File: src/rtl/elevator_pkg.sv
// Shared types and constant helpers for the elevator call registry.
package elevator_pkg;

   typedef enum logic [1:0] {
      CALL_CAR  = 2'd0,
      CALL_UP   = 2'd1,
      CALL_DOWN = 2'd2
   } call_type_e;

   // Width of a floor index; never less than one bit.
   function automatic int unsigned floor_w(input int unsigned floors);
      return (floors > 1) ? $clog2(floors) : 1;
   endfunction

   // Saturation value of an age counter of the given width.
   function automatic int unsigned age_sat(input int unsigned width);
      return (width >= 32) ? 32'hFFFF_FFFF : ((32'd1 << width) - 32'd1);
   endfunction

   // Top floor has no hall-up button, floor 0 has no hall-down button.
   function automatic bit call_exists(input call_type_e kind, input int unsigned floor,
                                      input int unsigned floors);
      case (kind)
         CALL_UP:   return floor < floors - 1;
         CALL_DOWN: return floor > 0;
         default:   return floor < floors;
      endcase
   endfunction

endpackage

File: src/rtl/btn_debounce.sv
// Single-button debouncer: one accept pulse per high period after DEBOUNCE_CYCLES high samples.
module btn_debounce #(
   parameter int unsigned DEBOUNCE_CYCLES = 4
) (
   input  logic clk,
   input  logic reset,
   input  logic raw,
   output logic accept
);

   localparam int unsigned CNT_W = $clog2(DEBOUNCE_CYCLES + 1);
   localparam logic [CNT_W-1:0] CNT_MAX  = CNT_W'(DEBOUNCE_CYCLES);
   localparam logic [CNT_W-1:0] CNT_LAST = CNT_W'(DEBOUNCE_CYCLES - 1);

   logic [CNT_W-1:0] cnt;

   always_ff @(posedge clk) begin
      if (reset || !raw) begin
         cnt <= '0;
      end else if (cnt != CNT_MAX) begin
         cnt <= cnt + 1'b1;
      end
   end

   // Fires on the sample that takes the count to its limit, so the call latches on that same edge.
   assign accept = raw && (cnt == CNT_LAST);

endmodule

File: src/rtl/elevator_call_registry.sv
// Debounced call register with per-floor wait ages, direction summaries and oldest-call selection.
module elevator_call_registry
   import elevator_pkg::*;
#(
   parameter  int unsigned FLOORS          = 8,
   parameter  int unsigned DEBOUNCE_CYCLES = 4,
   parameter  int unsigned AGE_WIDTH       = 8,
   localparam int unsigned FLOOR_W         = floor_w(FLOORS)
) (
   input  logic               clk,
   input  logic               reset,
   input  logic [FLOORS-1:0]  car_btn,
   input  logic [FLOORS-2:0]  hall_up_btn,
   input  logic [FLOORS-1:1]  hall_down_btn,
   input  logic [FLOORS-1:0]  block_mask,
   input  logic               service_mode,
   input  logic [FLOORS-1:0]  clear_car,
   input  logic [FLOORS-2:0]  clear_up,
   input  logic [FLOORS-1:1]  clear_down,
   input  logic [FLOOR_W-1:0] current_floor,
   output logic [FLOORS-1:0]  car_calls,
   output logic [FLOORS-2:0]  up_calls,
   output logic [FLOORS-1:1]  down_calls,
   output logic               any_above,
   output logic               any_below,
   output logic               any_at,
   output logic [FLOOR_W-1:0] oldest_floor,
   output logic               oldest_valid
);

   localparam logic [AGE_WIDTH-1:0] AGE_MAX = AGE_WIDTH'(age_sat(AGE_WIDTH));

   logic [FLOORS-1:0]    car_acc;
   logic [FLOORS-2:0]    up_acc;
   logic [FLOORS-1:1]    down_acc;
   logic [FLOORS-1:0]    pend;
   logic [AGE_WIDTH-1:0] age [FLOORS];
   logic [AGE_WIDTH-1:0] best_age;
   logic [FLOOR_W-1:0]   best_idx;
   logic                 found;

   for (genvar f = 0; f < FLOORS; f++) begin : g_car_db
      btn_debounce #(.DEBOUNCE_CYCLES(DEBOUNCE_CYCLES)) u_db (
         .clk    (clk),
         .reset  (reset),
         .raw    (car_btn[f]),
         .accept (car_acc[f])
      );
   end

   for (genvar f = 0; f < FLOORS - 1; f++) begin : g_up_db
      btn_debounce #(.DEBOUNCE_CYCLES(DEBOUNCE_CYCLES)) u_db (
         .clk    (clk),
         .reset  (reset),
         .raw    (hall_up_btn[f]),
         .accept (up_acc[f])
      );
   end

   for (genvar f = 1; f < FLOORS; f++) begin : g_down_db
      btn_debounce #(.DEBOUNCE_CYCLES(DEBOUNCE_CYCLES)) u_db (
         .clk    (clk),
         .reset  (reset),
         .raw    (hall_down_btn[f]),
         .accept (down_acc[f])
      );
   end

   // Drop beats clear, clear beats press; a press on a blocked floor is simply lost.
   always_ff @(posedge clk) begin
      if (reset) begin
         car_calls  <= '0;
         up_calls   <= '0;
         down_calls <= '0;
      end else begin
         car_calls <= (car_calls | car_acc) & ~clear_car & ~block_mask;
         if (service_mode) begin
            up_calls   <= '0;
            down_calls <= '0;
         end else begin
            up_calls   <= (up_calls | up_acc) & ~clear_up & ~block_mask[FLOORS-2:0];
            down_calls <= (down_calls | down_acc) & ~clear_down & ~block_mask[FLOORS-1:1];
         end
      end
   end

   for (genvar f = 0; f < FLOORS; f++) begin : g_pend
      logic up_bit;
      logic down_bit;
      if (call_exists(CALL_UP, f, FLOORS)) begin : g_up
         assign up_bit = up_calls[f];
      end else begin : g_no_up
         assign up_bit = 1'b0;
      end
      if (call_exists(CALL_DOWN, f, FLOORS)) begin : g_down
         assign down_bit = down_calls[f];
      end else begin : g_no_down
         assign down_bit = 1'b0;
      end
      assign pend[f] = car_calls[f] | up_bit | down_bit;
   end

   always_ff @(posedge clk) begin
      for (int unsigned f = 0; f < FLOORS; f++) begin
         if (reset || !pend[f]) begin
            age[f] <= '0;
         end else if (age[f] != AGE_MAX) begin
            age[f] <= age[f] + 1'b1;
         end
      end
   end

   // Strictly-greater comparison keeps the lowest index on ties.
   always_comb begin
      best_age = '0;
      best_idx = '0;
      found    = 1'b0;
      for (int unsigned f = 0; f < FLOORS; f++) begin
         if (pend[f] && (!found || (age[f] > best_age))) begin
            found    = 1'b1;
            best_age = age[f];
            best_idx = FLOOR_W'(f);
         end
      end
   end

   assign oldest_floor = best_idx;
   assign oldest_valid = |pend;

   always_comb begin
      any_above = 1'b0;
      any_below = 1'b0;
      any_at    = 1'b0;
      if (32'(current_floor) < FLOORS) begin
         for (int unsigned f = 0; f < FLOORS; f++) begin
            if (pend[f]) begin
               if (f > 32'(current_floor)) any_above = 1'b1;
               if (f < 32'(current_floor)) any_below = 1'b1;
               if (f == 32'(current_floor)) any_at = 1'b1;
            end
         end
      end
   end

endmodule

File: config.mk
export PLATFORM = ihp-sg13g2
export DESIGN_NAME = elevator_call_registry
export DESIGN_NICKNAME = d
export VERILOG_FILES = /design/src/rtl/elevator_pkg.sv /design/src/rtl/btn_debounce.sv /design/src/rtl/elevator_call_registry.sv
export SDC_FILE = /design/constraint.sdc
export NUM_CORES = 1
export LEC_CHECK = 0
export BUFFER_PORTS_ARGS = -buffer_cell sg13g2_buf_1
export CAP_MARGIN = 20
export CORE_MARGIN = 22
export CORE_UTILIZATION = 50
export DETAILED_ROUTE_END_ITERATION = 6
export GPL_ROUTABILITY_DRIVEN = 0
export PLACE_DENSITY = 0.82
export SETUP_SLACK_MARGIN = 0.2
export SYNTH_ARGS = -nofsm -noshare
export SYNTH_HDL_FRONTEND = slang
export SYNTH_SLANG_ARGS = --single-unit
File: constraint.sdc
create_clock -name clk -period 5.7 [get_ports clk]
set_input_delay 0.855 -clock clk [delete_from_list [all_inputs] [get_ports clk]]
set_output_delay 0.855 -clock clk [all_outputs]
set_load 0.01 [all_outputs]
==> flow_summary_export.csv, run 1 <==
group,metric,value,unit
critical_path,crit_path_frequent_cell,"a221oi_1",
die,start_util,0.503,
worst_hold_path,hp-class,"flip-flop to flip-flop",
synthesis,synthCells,1417,
die,taps,0,
worst_hold_path,hp-start,"g_down_db[3].u_db.cnt[0]$_SDFFE_PP0P_",
clocking,clkLatencyLatePin,370,ps
critical_path,end_kind,"output pin",
timing,fin_crit,7050,ps
clocking,root_buffer,"buf_8",
finish,antennaDiodeCount,0,
placed_design,hpwl,34200,um
die,rows,53,
synthesis,syn_area,20200,um^2
clocking,clkTransAtPathRegs,30,ps
timing,clock.fmax,0.142,GHz
timing,rsz0062_at_grt,"true",
detailed_routing,wl,44900,um
synthesis,synth_cell_type_count,42,
power,power.leakage,1130,nW
critical_path,worstSetupStartpointType,"flip-flop",
timing,fin_worst_skew,7.05,ps
grt,grt_usage,0.0971,
power,power.total,2.75,mW
critical_path,r2r-start,"age[0][16]$_SDFFCE_PN0P_",
worst_hold_path,min_to,"g_down_db[3].u_db.cnt[0]$_SDFFE_PP0P_",
synthesis,ys_seq_area_frac,0.368,
outcome,violations,"fanout limit, setup timing",
clocking,cts_buffers,49,
clocking,htreeDepth,5,
timing,finalWorstSetupSlack,-1350,ps
die,pin_count,87,
detailed_routing,vias_per_cell,6.11,
grt,grt_pass1_vias,11100,
finish,area_growth,21.4,%
detailed_routing,drtIter0Drc,846,
clocking,cts_tree,"done",
detailed_routing,first_pass_iters,5,
critical_path,critPathMaxStageDelay,240,ps
grt,grt_pass1_wl,71400,um
timing,slew_violations,0,
timing,setup_violations,3,
timing,fin_crit_sh,1.24,
detailed_routing,antenna_left,0,
finish,drive_gt1_frac,0.0816,
critical_path,worstPathArrival,6200,ps
detailed_routing,wl_per_cell,23.8,um
critical_path,ff2ff_setup_slack,4020,ps
detailed_routing,highest_layer,"Metal5",
die,die_w,245,um
placed_design,port-buffer-count,86,
detailed_routing,num_vias,11500,
detailed_routing,metal4_wirelength,3020,um
finish,nNetsFinal,1940,
timing,drv_fanout,1,
detailed_routing,wl_metal2,23500,um
timing,relSlewSlack,0.754,
die,fp.dieH,245,um
power,power_density,112,nW/um^2
flow_run,cap_violations,0,
critical_path,criticalPathCategory,"flip-flop to output pin",
placed_design,pre_cts_ws,-862,ps
finish,fill_cells,2052,
critical_path,crit_slowest_cell,"a221oi_1",
synthesis,ys_ff_latch,152,
timing,hold_slack,304,ps
detailed_routing,drc,0,
worst_hold_path,holdPathStages,1,
timing,worst_pin_slew,617,ps
die,core,40200,um^2
grt,grt_antenna_before_repair,0,
critical_path,critPathMaxFanout,8,
synthesis,avgSynthCellArea,14.3,um^2
finish,fin_util,0.611,
synthesis,synthTopCellsByArea,"dfrbpq_1 37%, xnor2_1 7.0%, nor2_1 6.5%, a21oi_1 4.4%, o21ai_1 3.9%",
synthesis,synth_area_leader_cell,"dfrbpq_1",
clocking,clkSinkCount,152,
power,ir_worst_vdd,0.00292,V
timing,hold_viol_final,0,
clocking,ctsLongestPathBuffers,3,
critical_path,r2r-end,"age[0][20]$_SDFFCE_PN0P_",
detailed_routing,wl_metal3,18300,um
die,die_area,60100,um^2
grt,gr-total-overflow,0,
critical_path,cp_data_required_time,4850,ps
critical_path,reg2reg_depth,8,
grt,grt_max_degree,17,
synthesis,synth_top_area_frac,0.368,
synthesis,yosysWarnings,1,
outcome,status,"finished, violations left",
Yosys cell counts (all sizes together):
library cell / n
inv: 86
or2: 21
and2: 24
and3: 6
nor2: 182
a21o: 27
nor3: 61
buf: 114
a21oi: 102
nand4: 36
nor4: 41
nand2: 105
o21ai: 87
a22oi: 24
nand2b: 51
nand3b: 6
nand3: 51
or3: 5
mux2: 44
dfrbpq: 152
or4: 3
nor2b: 41
tiehi: 1
xor2: 11
and4: 7
xnor2: 97
a221oi: 32
per-layer routing:
metal / up-vias / GRT usage
Metal1: 5756 / -
Metal2: 5231 / 0.258
Metal3: 533 / 0.140
Metal4: 8 / 0.00373
Metal5: - / 0.000567
where the power goes:
| group | switching, mW | internal [mW] |
|---|---|---|
| combinational | 0.0374 | 0.0216 |
| sequential | 0.0103 | 1.46 |
| clock | 0.384 | 0.836 |
repair_timing:
action / CTS / global route
cloned: 0 / 0
pin swaps: 38 / 37
endpoints found under the hold margin: 0 / 0
hold buffers: 0 / 0
resized for setup: 28 / 13
endpoints found under the setup margin: 3 / 3
setup buffers: 18 / 16
placed cells by master (no fill, tap or decap), drive strengths merged:
cell | Yosys | final
xor2 | 11 | 11
or4 | 3 | 3
and3 | 6 | 6
buf | 114 | 426
nand2b | 51 | 51
dfrbpq | 152 | 152
or2 | 21 | 21
and2 | 24 | 24
a22oi | 24 | 24
nor2b | 41 | 41
a21oi | 102 | 102
nor4 | 41 | 41
xnor2 | 97 | 97
nand2 | 105 | 105
nor3 | 61 | 61
a221oi | 32 | 32
nand3b | 6 | 6
a21o | 27 | 27
mux2 | 44 | 44
o21ai | 87 | 87
tiehi | 1 | 152
nor2 | 182 | 182
nand4 | 36 | 36
and4 | 7 | 7
nand3 | 51 | 51
or3 | 5 | 5
inv | 86 | 94
kinds of logic after synthesis:
logic type,share of synthesized area
xor gates and xnor gates,0.0775
other,0.000359
DFF,0.368
muxes,0.0404
buffers and inverters,0.0952
and+or+nand+nor,0.280
AOI/OAI and AO/OA,0.139
per-stage QoR:
step / instance area, um^2 / instances / setup TNS, ps
global placement: 22500 / 1797 / -1970
global route: 24600 / 1888 / -5280
detailed placement: 22500 / 1797 / -2580
finish: 24600 / 1888 / -4050
floorplan: 21400 / 1568 / -902
CTS: 24300 / 1872 / -3360
flip-flops by register name, indices dropped and copies added (netlist names):
signal and count:
g_car_db.u_db.cnt 24, g_down_db.u_db.cnt 21, car_calls 8, age 64, g_up_db.u_db.cnt 21, down_calls 7
up_calls 7
how the worst max path moves through the flow:
stage	start	end	cells past startpoint
2_1_floorplan	car_calls[0]$_SDFF_PP0_	oldest_floor[2]	40
3_3_place_gp	up_calls[0]$_SDFF_PP0_	oldest_floor[2]	41
3_5_place_dp	age[0][0]$_SDFFCE_PN0P_	oldest_floor[1]	39
4_1_cts	car_calls[0]$_SDFF_PP0_	oldest_floor[1]	42
5_1_grt	age[0][0]$_SDFFCE_PN0P_	oldest_floor[1]	44
6_report	up_calls[0]$_SDFF_PP0_	oldest_floor[1]	43
layout make-up:
cell class,instances,area (um^2),area share
inverter,86,472,0.0192
timing repair buffer,377,3020,0.123
tie,152,1100,0.0449
sequential,152,7460,0.304
multi-input combinational,1064,11000,0.446
clock inverter,8,43.5,0.00177
clock buffer,49,1500,0.0613
critical path, delay by kind of cell, from the launching register on:
family	cells	cell delay, ps
flip-flops	1	190
AO/OA/AOI/OAI	15	2190
XOR/XNOR	1	110
multiplexers	2	340
AND/OR/NAND/NOR	12	1550
buffers and inverters	13	1430
No activity file was read; power rests on OpenSTA's default activity.
==> inputs of run 2 (changes only) <==
SYNTH_HIERARCHICAL = 1   (was not set)
==> run 2 against run 1 <==
  * The flow still finishes with violations (fanout limit, setup timing)
  * Die area is 0.12% higher
  * First-iteration DRC count is 2.5% higher
  * Critical path type unchanged
  * Clock power hardly changed
  * Setup slack worse by 130 ps
  * Final cell count is 1.6% higher
  * Flip-flop and latch count stayed put
  * Count of clock-buffer cells in the layout is 2 higher
  * Maximum frequency is 1.8% lower
  * Sequential power hardly changed
  * Clock skew is 2.3 ps higher
  * Global-route usage is 0.066 points lower
  * Combinational power is 15% higher
==> flow_summary_export.csv, run 2 <==
group,metric,value,unit
synthesis,ys_ff_latch,152,
clocking,root_buffer,"buf_8",
grt,grt.busiest_layer,"Metal2",
die,die_w,245,um
die,taps,0,
critical_path,end_kind,"output pin",
synthesis,ys_seq_area_frac,0.367,
synthesis,avgSynthCellArea,13.9,um^2
placed_design,hpwl,33900,um
critical_path,critPathBufInv,11,
synthesis,synth_common_cells,"169 x nor2_1, 152 x dfrbpq_1, 104 x a21oi_1, 94 x inv_1",
timing,rsz0062_at_grt,"true",
die,fp.dieH,245,um
detailed_routing,antenna_left,0,
timing,fin_worst_skew,9.37,ps
synthesis,synth_flop_cell,"dfrbpq_1",
finish,nNetsFinal,1969,
clocking,clkSinkCount,152,
synthesis,synthTopCellsByArea,"dfrbpq_1 37%, nor2_1 6.1%, a21oi_1 4.7%, xnor2_1 4.2%, mux2_1 4.0%",
timing,setup_violations,3,
clocking,clkLatencyLatePin,370,ps
critical_path,critPathMaxStageDelay,250,ps
timing,clock.fmax,0.139,GHz
finish,antennaDiodeCount,0,
detailed_routing,wl_metal3,18300,um
worst_hold_path,hp-start,"g_up_db[2].u_db/cnt[0]$_SDFFE_PP0P_",
finish,area_growth,21.6,%
grt,grt_antenna_before_repair,0,
clocking,clkTransAtPathRegs,30,ps
clocking,cts_buffers,49,
detailed_routing,vias_per_cell,5.96,
timing,hold_viol_final,0,
die,pin_count,87,
outcome,status,"finished, violations left",
synthesis,synth_top_area_frac,0.367,
grt,grt_usage,0.0965,
critical_path,reg2reg_depth,7,
power,seqPwrFrac,0.531,
detailed_routing,wl,44300,um
detailed_routing,drtIter0Drc,867,
worst_hold_path,holdPathStages,1,
outcome,violations,"fanout limit, setup timing",
synthesis,synth_cell_type_count,37,
finish,top_register,"age",
finish,final_common_cell,"buf_1",
clocking,ctsLongestPathBuffers,3,
power,power_density,112,nW/um^2
grt,grt_pass1_vias,11000,
worst_hold_path,min_to,"g_up_db[2].u_db/cnt[0]$_SDFFE_PP0P_",
critical_path,worstPathArrival,6330,ps
die,core,40300,um^2
grt,grtUsagemetal2,0.251,
critical_path,crit_family,"compound AO/OA/AOI/OAI gates",
die,start_util,0.503,
synthesis,synth_comb_area_leader,"simple AND/OR/NAND/NOR gates",
critical_path,worstSetupStartpointType,"flip-flop",
timing,finalWorstSetupSlack,-1490,ps
synthesis,synth_compound_area_frac,0.144,
clocking,cts_tree,"done",
placed_design,port-buffer-count,86,
timing,fin_crit,7190,ps
finish,final_cell_mix,"362 x buf_1, 168 x nor2_1, 152 x tiehi",
power,p_clk_frac,0.444,
detailed_routing,wl_metal2,22800,um
detailed_routing,drc,0,
power,comb_power_share,0.025,
critical_path,criticalPathCategory,"flip-flop to output pin",
grt,grt_max_degree,17,
critical_path,ff2ff_setup_slack,4010,ps
critical_path,crit_slowest_cell,"or4_1",
timing,slew_violations,0,
synthesis,synth_area_leader_cell,"dfrbpq_1",
worst_hold_path,hp-class,"flip-flop to flip-flop",
detailed_routing,wl_per_cell,23.1,um
critical_path,cp_data_required_time,4850,ps
finish,fill_cells,2025,
synthesis,synth-xor-area-share,0.0616,
power,power.switching,0.441,mW
die,die_area,60200,um^2
timing,relSlewSlack,0.759,
critical_path,critPathMaxFanout,8,
critical_path,crit_path_frequent_cell,"a221oi_1",
finish,largest_reg_flops,64,
synthesis,yosysWarnings,25,
synthesis,syn_area,20300,um^2
synthesis,synth.most_common_cell,"nor2_1",
timing,worst_pin_slew,603,ps
grt,gr-total-overflow,0,
critical_path,r2r-end,"age[1][12]$_SDFFCE_PN0P_",
synthesis,synthCells,1460,
grt,grtUsagemetal3,0.141,
flow_run,cap_violations,0,
grt,metal4_usage,0.00653,
timing,drv_fanout,1,
finish,top_regs,"age x64, g_car_db.u_db/cnt x24",
detailed_routing,first_pass_iters,4,
detailed_routing,num_vias,11400,
power,power.total,2.77,mW
detailed_routing,metal4_wirelength,3150,um
critical_path,r2r-start,"age[1][9]$_SDFFCE_PN0P_",
clocking,hold_buffers,0,
finish,fin_util,0.612,
power,swShare,0.159,
power,internal_power,2.33,mW
synthesis,synth.area.mux_share,0.0461,
die,rows,53,
finish,drive_gt1_frac,0.0808,
grt,grt_pass1_wl,70700,um
synthesis,yosys.area_share.simple,0.286,
clocking,htreeDepth,5,
power,power.leakage,1130,nW
timing,fin_crit_sh,1.26,
power,ir_worst_vdd,0.00400,V
## run 2: cell types whose count changed after synthesis, moves of 11 or more
cell	previous run	this run
buf_1	57	93
buf_4	31	15
mux2_1	34	45
nand2_1	105	93
nand2_2	0	23
nand2b_1	50	27
nand2b_2	1	22
nand4_1	36	15
nor2_1	180	169
nor3_1	56	87
nor4_1	35	20
tiehi	1	23
xnor2_1	97	59
xor2_1	11	27
## run 2: logic make-up after synthesis
kind of cell / after synthesis
DFF: 152
buffers and inverters: 225
other: 23
and+or+nand+nor: 642
muxes: 50
AOI/OAI and AO/OA: 282
xor gates and xnor gates: 86
## run 2: cell type report
class,count,area [um^2],area share
sequential,152,7450,0.302
tie,152,1100,0.0448
timing repair buffer,402,3100,0.126
clock inverter,8,43.5,0.00177
multi-input combinational,1060,10900,0.443
inverter,94,512,0.0208
clock buffer,51,1520,0.0616
## run 2: worst max-delay path by stage
stage	startpoint	end	slack, ps	cells past startpoint
after floorplan	up_calls[0]$_SDFF_PP0_	oldest_floor[1]	-730	42
after global placement	up_calls[0]$_SDFF_PP0_	oldest_floor[1]	-780	42
after detailed placement	up_calls[0]$_SDFF_PP0_	oldest_floor[1]	-1060	44
after CTS	car_calls[0]$_SDFF_PP0_	oldest_floor[0]	-1360	42
after global routing	car_calls[0]$_SDFF_PP0_	oldest_floor[1]	-1930	44
final	age[0][6]$_SDFFCE_PN0P_	oldest_floor[1]	-1490	41
## run 2: power groups by stage
stage	clock (mW)	combinational (mW)	sequential (mW)
floorplan	0	0.0426	1.48
global placement	0	0.0612	1.48
detailed placement	0	0.0636	1.48
CTS	1.24	0.0651	1.47
global route	1.29	0.0761	1.47
finish	1.23	0.0680	1.47
## run 2: metrics by stage
stage                     setup TNS [ps]  worst slack, ps  hold WS [ps]  instances  cell area [um^2]
after floorplan                    -2200             -734           273       1589             21200
after global placement             -2270             -775           285       1826             22700
after detailed placement           -3130            -1060           292       1826             22700
after CTS                          -4070            -1360           299       1913             24600
after global routing               -5690            -1930           309       1919             24600
final                              -4430            -1490           297       1919             24600
## run 2: repair_timing
item	CTS	global route
setup buffers	28	6
resized for setup	14	11
pin swaps	35	31
endpoints found under the setup margin	3	3
## run 2: metal layers
| metal | vias to the layer above | part of all wire |
|---|---|---|
| Metal1 | 5793 | - |
| Metal4 | 10 | 0.071 |
| Metal5 | - | 0.0012 |
| Metal2 | 5134 | 0.51 |
| Metal3 | 495 | 0.41 |
==> inputs of run 3 (changes only) <==
CTS_BUF_LIST = sg13g2_buf_4   (was not set)
==> run 3 against run 2 <==
  * Power is 23% lower
  * Clock skew rose by 5.1 ps
  * Maximum frequency is 0.79% lower
  * Final area shrank 2.9%
  * The run still ends with fanout limit, setup timing unresolved
  * Register-to-register slack improved by 50 ps
  * Die area unchanged
  * First-iteration DRC count is 8.2% lower
  * Critical path type unchanged
  * Final cell count rose by 0.26%
  * Largest power group unchanged
  * Via count fell by 1.1%
  * Largest cell class unchanged
==> flow_summary_export.csv, run 3 (synthesis results as in run 2) <==
group,metric,value,unit
power,internal_power,1.80,mW
timing,drv_fanout,1,
critical_path,worstPathArrival,6390,ps
power,power_density,89.7,nW/um^2
power,swShare,0.159,
placed_design,hpwl,33900,um
die,fp.dieH,245,um
detailed_routing,vias_per_cell,5.87,
finish,antennaDiodeCount,0,
grt,grt_pass1_wl,68700,um
die,die_w,245,um
worst_hold_path,holdPathStages,1,
critical_path,worstSetupStartpointType,"flip-flop",
placed_design,dpl_cell_area,22700,um^2
power,power.switching,0.342,mW
grt,grt_antenna_before_repair,0,
placed_design,port-buffer-count,86,
detailed_routing,wl,42900,um
detailed_routing,antenna_left,0,
detailed_routing,wl_per_cell,22.3,um
worst_hold_path,hp-class,"flip-flop to flip-flop",
die,taps,0,
finish,area_growth,18.1,%
critical_path,cp_data_required_time,4850,ps
detailed_routing,wl_metal3,18100,um
clocking,clkSinkCount,152,
finish,fin_area,23900,um^2
detailed_routing,metal4_wirelength,2570,um
finish,drive_gt1_frac,0.0795,
clocking,cts_buffers,49,
clocking,root_buffer,"buf_4",
power,p_clk_frac,0.285,
timing,fin_crit_sh,1.27,
worst_hold_path,min_to,"g_down_db[3].u_db/cnt[0]$_SDFFE_PP0P_",
timing,finalWorstSetupSlack,-1540,ps
critical_path,ff2ff_setup_slack,4060,ps
placed_design,pre_cts_ws,-1060,ps
clocking,htreeDepth,5,
critical_path,critPathMaxStageDelay,210,ps
critical_path,crit_slowest_cell,"dfrbpq_1",
detailed_routing,first_pass_iters,4,
finish,multi_input_area,10900,um^2
clocking,cts_tree,"done",
worst_hold_path,hp-start,"g_down_db[3].u_db/cnt[0]$_SDFFE_PP0P_",
timing,fin_crit,7240,ps
finish,top_register,"age",
grt,grt_usage,0.0932,
detailed_routing,drc,0,
power,ir_worst_vdd,0.00192,V
clocking,hold_buffers,0,
finish,final_cell_mix,"367 x buf_1, 168 x nor2_1, 152 x tiehi",
grt,grt_max_degree,17,
power,power.leakage,1140,nW
clocking,clkTransAtPathRegs,50,ps
finish,fill_cells,2155,
critical_path,r2r-start,"age[0][24]$_SDFFCE_PN0P_",
critical_path,criticalPathCategory,"flip-flop to output pin",
grt,grt_pass1_vias,11000,
flow_run,cap_violations,0,
die,rows,53,
timing,worst_pin_slew,635,ps
critical_path,end_kind,"output pin",
outcome,violations,"fanout limit, setup timing",
die,pin_count,87,
detailed_routing,num_vias,11300,
timing,slew_violations,0,
die,core,40300,um^2
grt,gr-total-overflow,0,
outcome,status,"finished, violations left",
die,start_util,0.503,
timing,fin_worst_skew,14.4,ps
timing,relSlewSlack,0.747,
detailed_routing,drtIter0Drc,796,
critical_path,reg2reg_depth,7,
timing,setup_tns,-4580,ps
timing,rsz0062_at_grt,"true",
finish,largest_reg_flops,64,
finish,top_regs,"age x64, g_car_db.u_db/cnt x24",
finish,seq_area,7450,um^2
power,seqPwrFrac,0.683,
detailed_routing,wl_metal2,22200,um
clocking,ctsLongestPathBuffers,3,
critical_path,critPathMaxFanout,8,
timing,setup_violations,3,
critical_path,crit_path_frequent_cell,"a221oi_1",
finish,final_common_cell,"buf_1",
timing,clock.fmax,0.138,GHz
clocking,clkLatencyLatePin,390,ps
critical_path,r2r-end,"age[0][24]$_SDFFCE_PN0P_",
finish,nNetsFinal,1974,
power,comb_power_share,0.032,
die,die_area,60200,um^2
timing,hold_viol_final,0,
-- run 3: cell types whose count changed in the layout (fill, tap and decap cells not counted) --
| cell | change |
|---|---|
| inv_1 | +2 |
| a21oi_2 | -1 |
| nand2_1 | -1 |
| buf_8 | -32 |
| buf_1 | +5 |
| buf_4 | +49 |
| nand2_2 | +1 |
| buf_16 | -15 |
| a21oi_1 | +1 |
| buf_2 | -4 |
-- run 3: worst max-delay path by stage --
| stage | start | to | slack [ps] | cells past startpoint |
|---|---|---|---|---|
| global placement | up_calls[0]$_SDFF_PP0_ | oldest_floor[1] | -780 | 42 |
| global route | age[0][5]$_SDFFCE_PN0P_ | oldest_floor[1] | -2020 | 45 |
| detailed placement | up_calls[0]$_SDFF_PP0_ | oldest_floor[1] | -1060 | 44 |
| CTS | car_calls[0]$_SDFF_PP0_ | oldest_floor[0] | -1380 | 42 |
| finish | age[0][5]$_SDFFCE_PN0P_ | oldest_floor[1] | -1540 | 42 |
| floorplan | up_calls[0]$_SDFF_PP0_ | oldest_floor[1] | -730 | 42 |
-- run 3: cell type report --
| class | instances | area share |
|---|---|---|
| Multi-Input combinational cell | 1060 | 0.456 |
| Sequential cell | 152 | 0.311 |
| Timing Repair Buffer | 407 | 0.133 |
| Tie cell | 152 | 0.0461 |
| Clock buffer | 49 | 0.0297 |
| Inverter | 94 | 0.0214 |
| Clock inverter | 10 | 0.00227 |
-- run 3: layer usage --
layer	global-route usage	share of wire	vias up
Metal5	0	0.00042	-
Metal4	0.00259	0.060	6
Metal3	0.140	0.42	432
Metal2	0.241	0.52	5071
Metal1	-	-	5793
-- run 3: critical path: cells and delay by family, from the launching register on --
| kind | cells | cell delay, ps |
|---|---|---|
| compound gates | 16 | 2310 |
| buf+inv | 12 | 1550 |
| simple gates | 8 | 920 |
| mux | 5 | 880 |
| flops | 1 | 210 |
| xor+xnor | 1 | 110 |
-- run 3: power by group through the flow --
stage	clock network, mW	registers [mW]	logic, mW
after detailed placement	0	1.48	0.0636
final	0.612	1.47	0.0677
after global placement	0	1.48	0.0612
after global routing	0.671	1.47	0.0758
after CTS	0.618	1.47	0.0648
after floorplan	0	1.48	0.0426
-- run 3: repair_timing --
item,4_1_cts,5_1_grt
resized for setup,10,15
setup endpoints to repair,3,3
endpoints found under the hold margin,0,0
setup buffers,27,12
pin swaps,31,35
-- run 3: per-stage QoR --
stage          power, mW  utilization  std cells  hold slack [ps]
4_1_cts             2.15        0.589       1912              304
6_report            2.15        0.594       1924              298
5_1_grt             2.21        0.594       1924              313
3_5_place_dp        1.55        0.565       1826              292
2_1_floorplan       1.52            -       1589              273
3_3_place_gp        1.54        0.565       1826              285
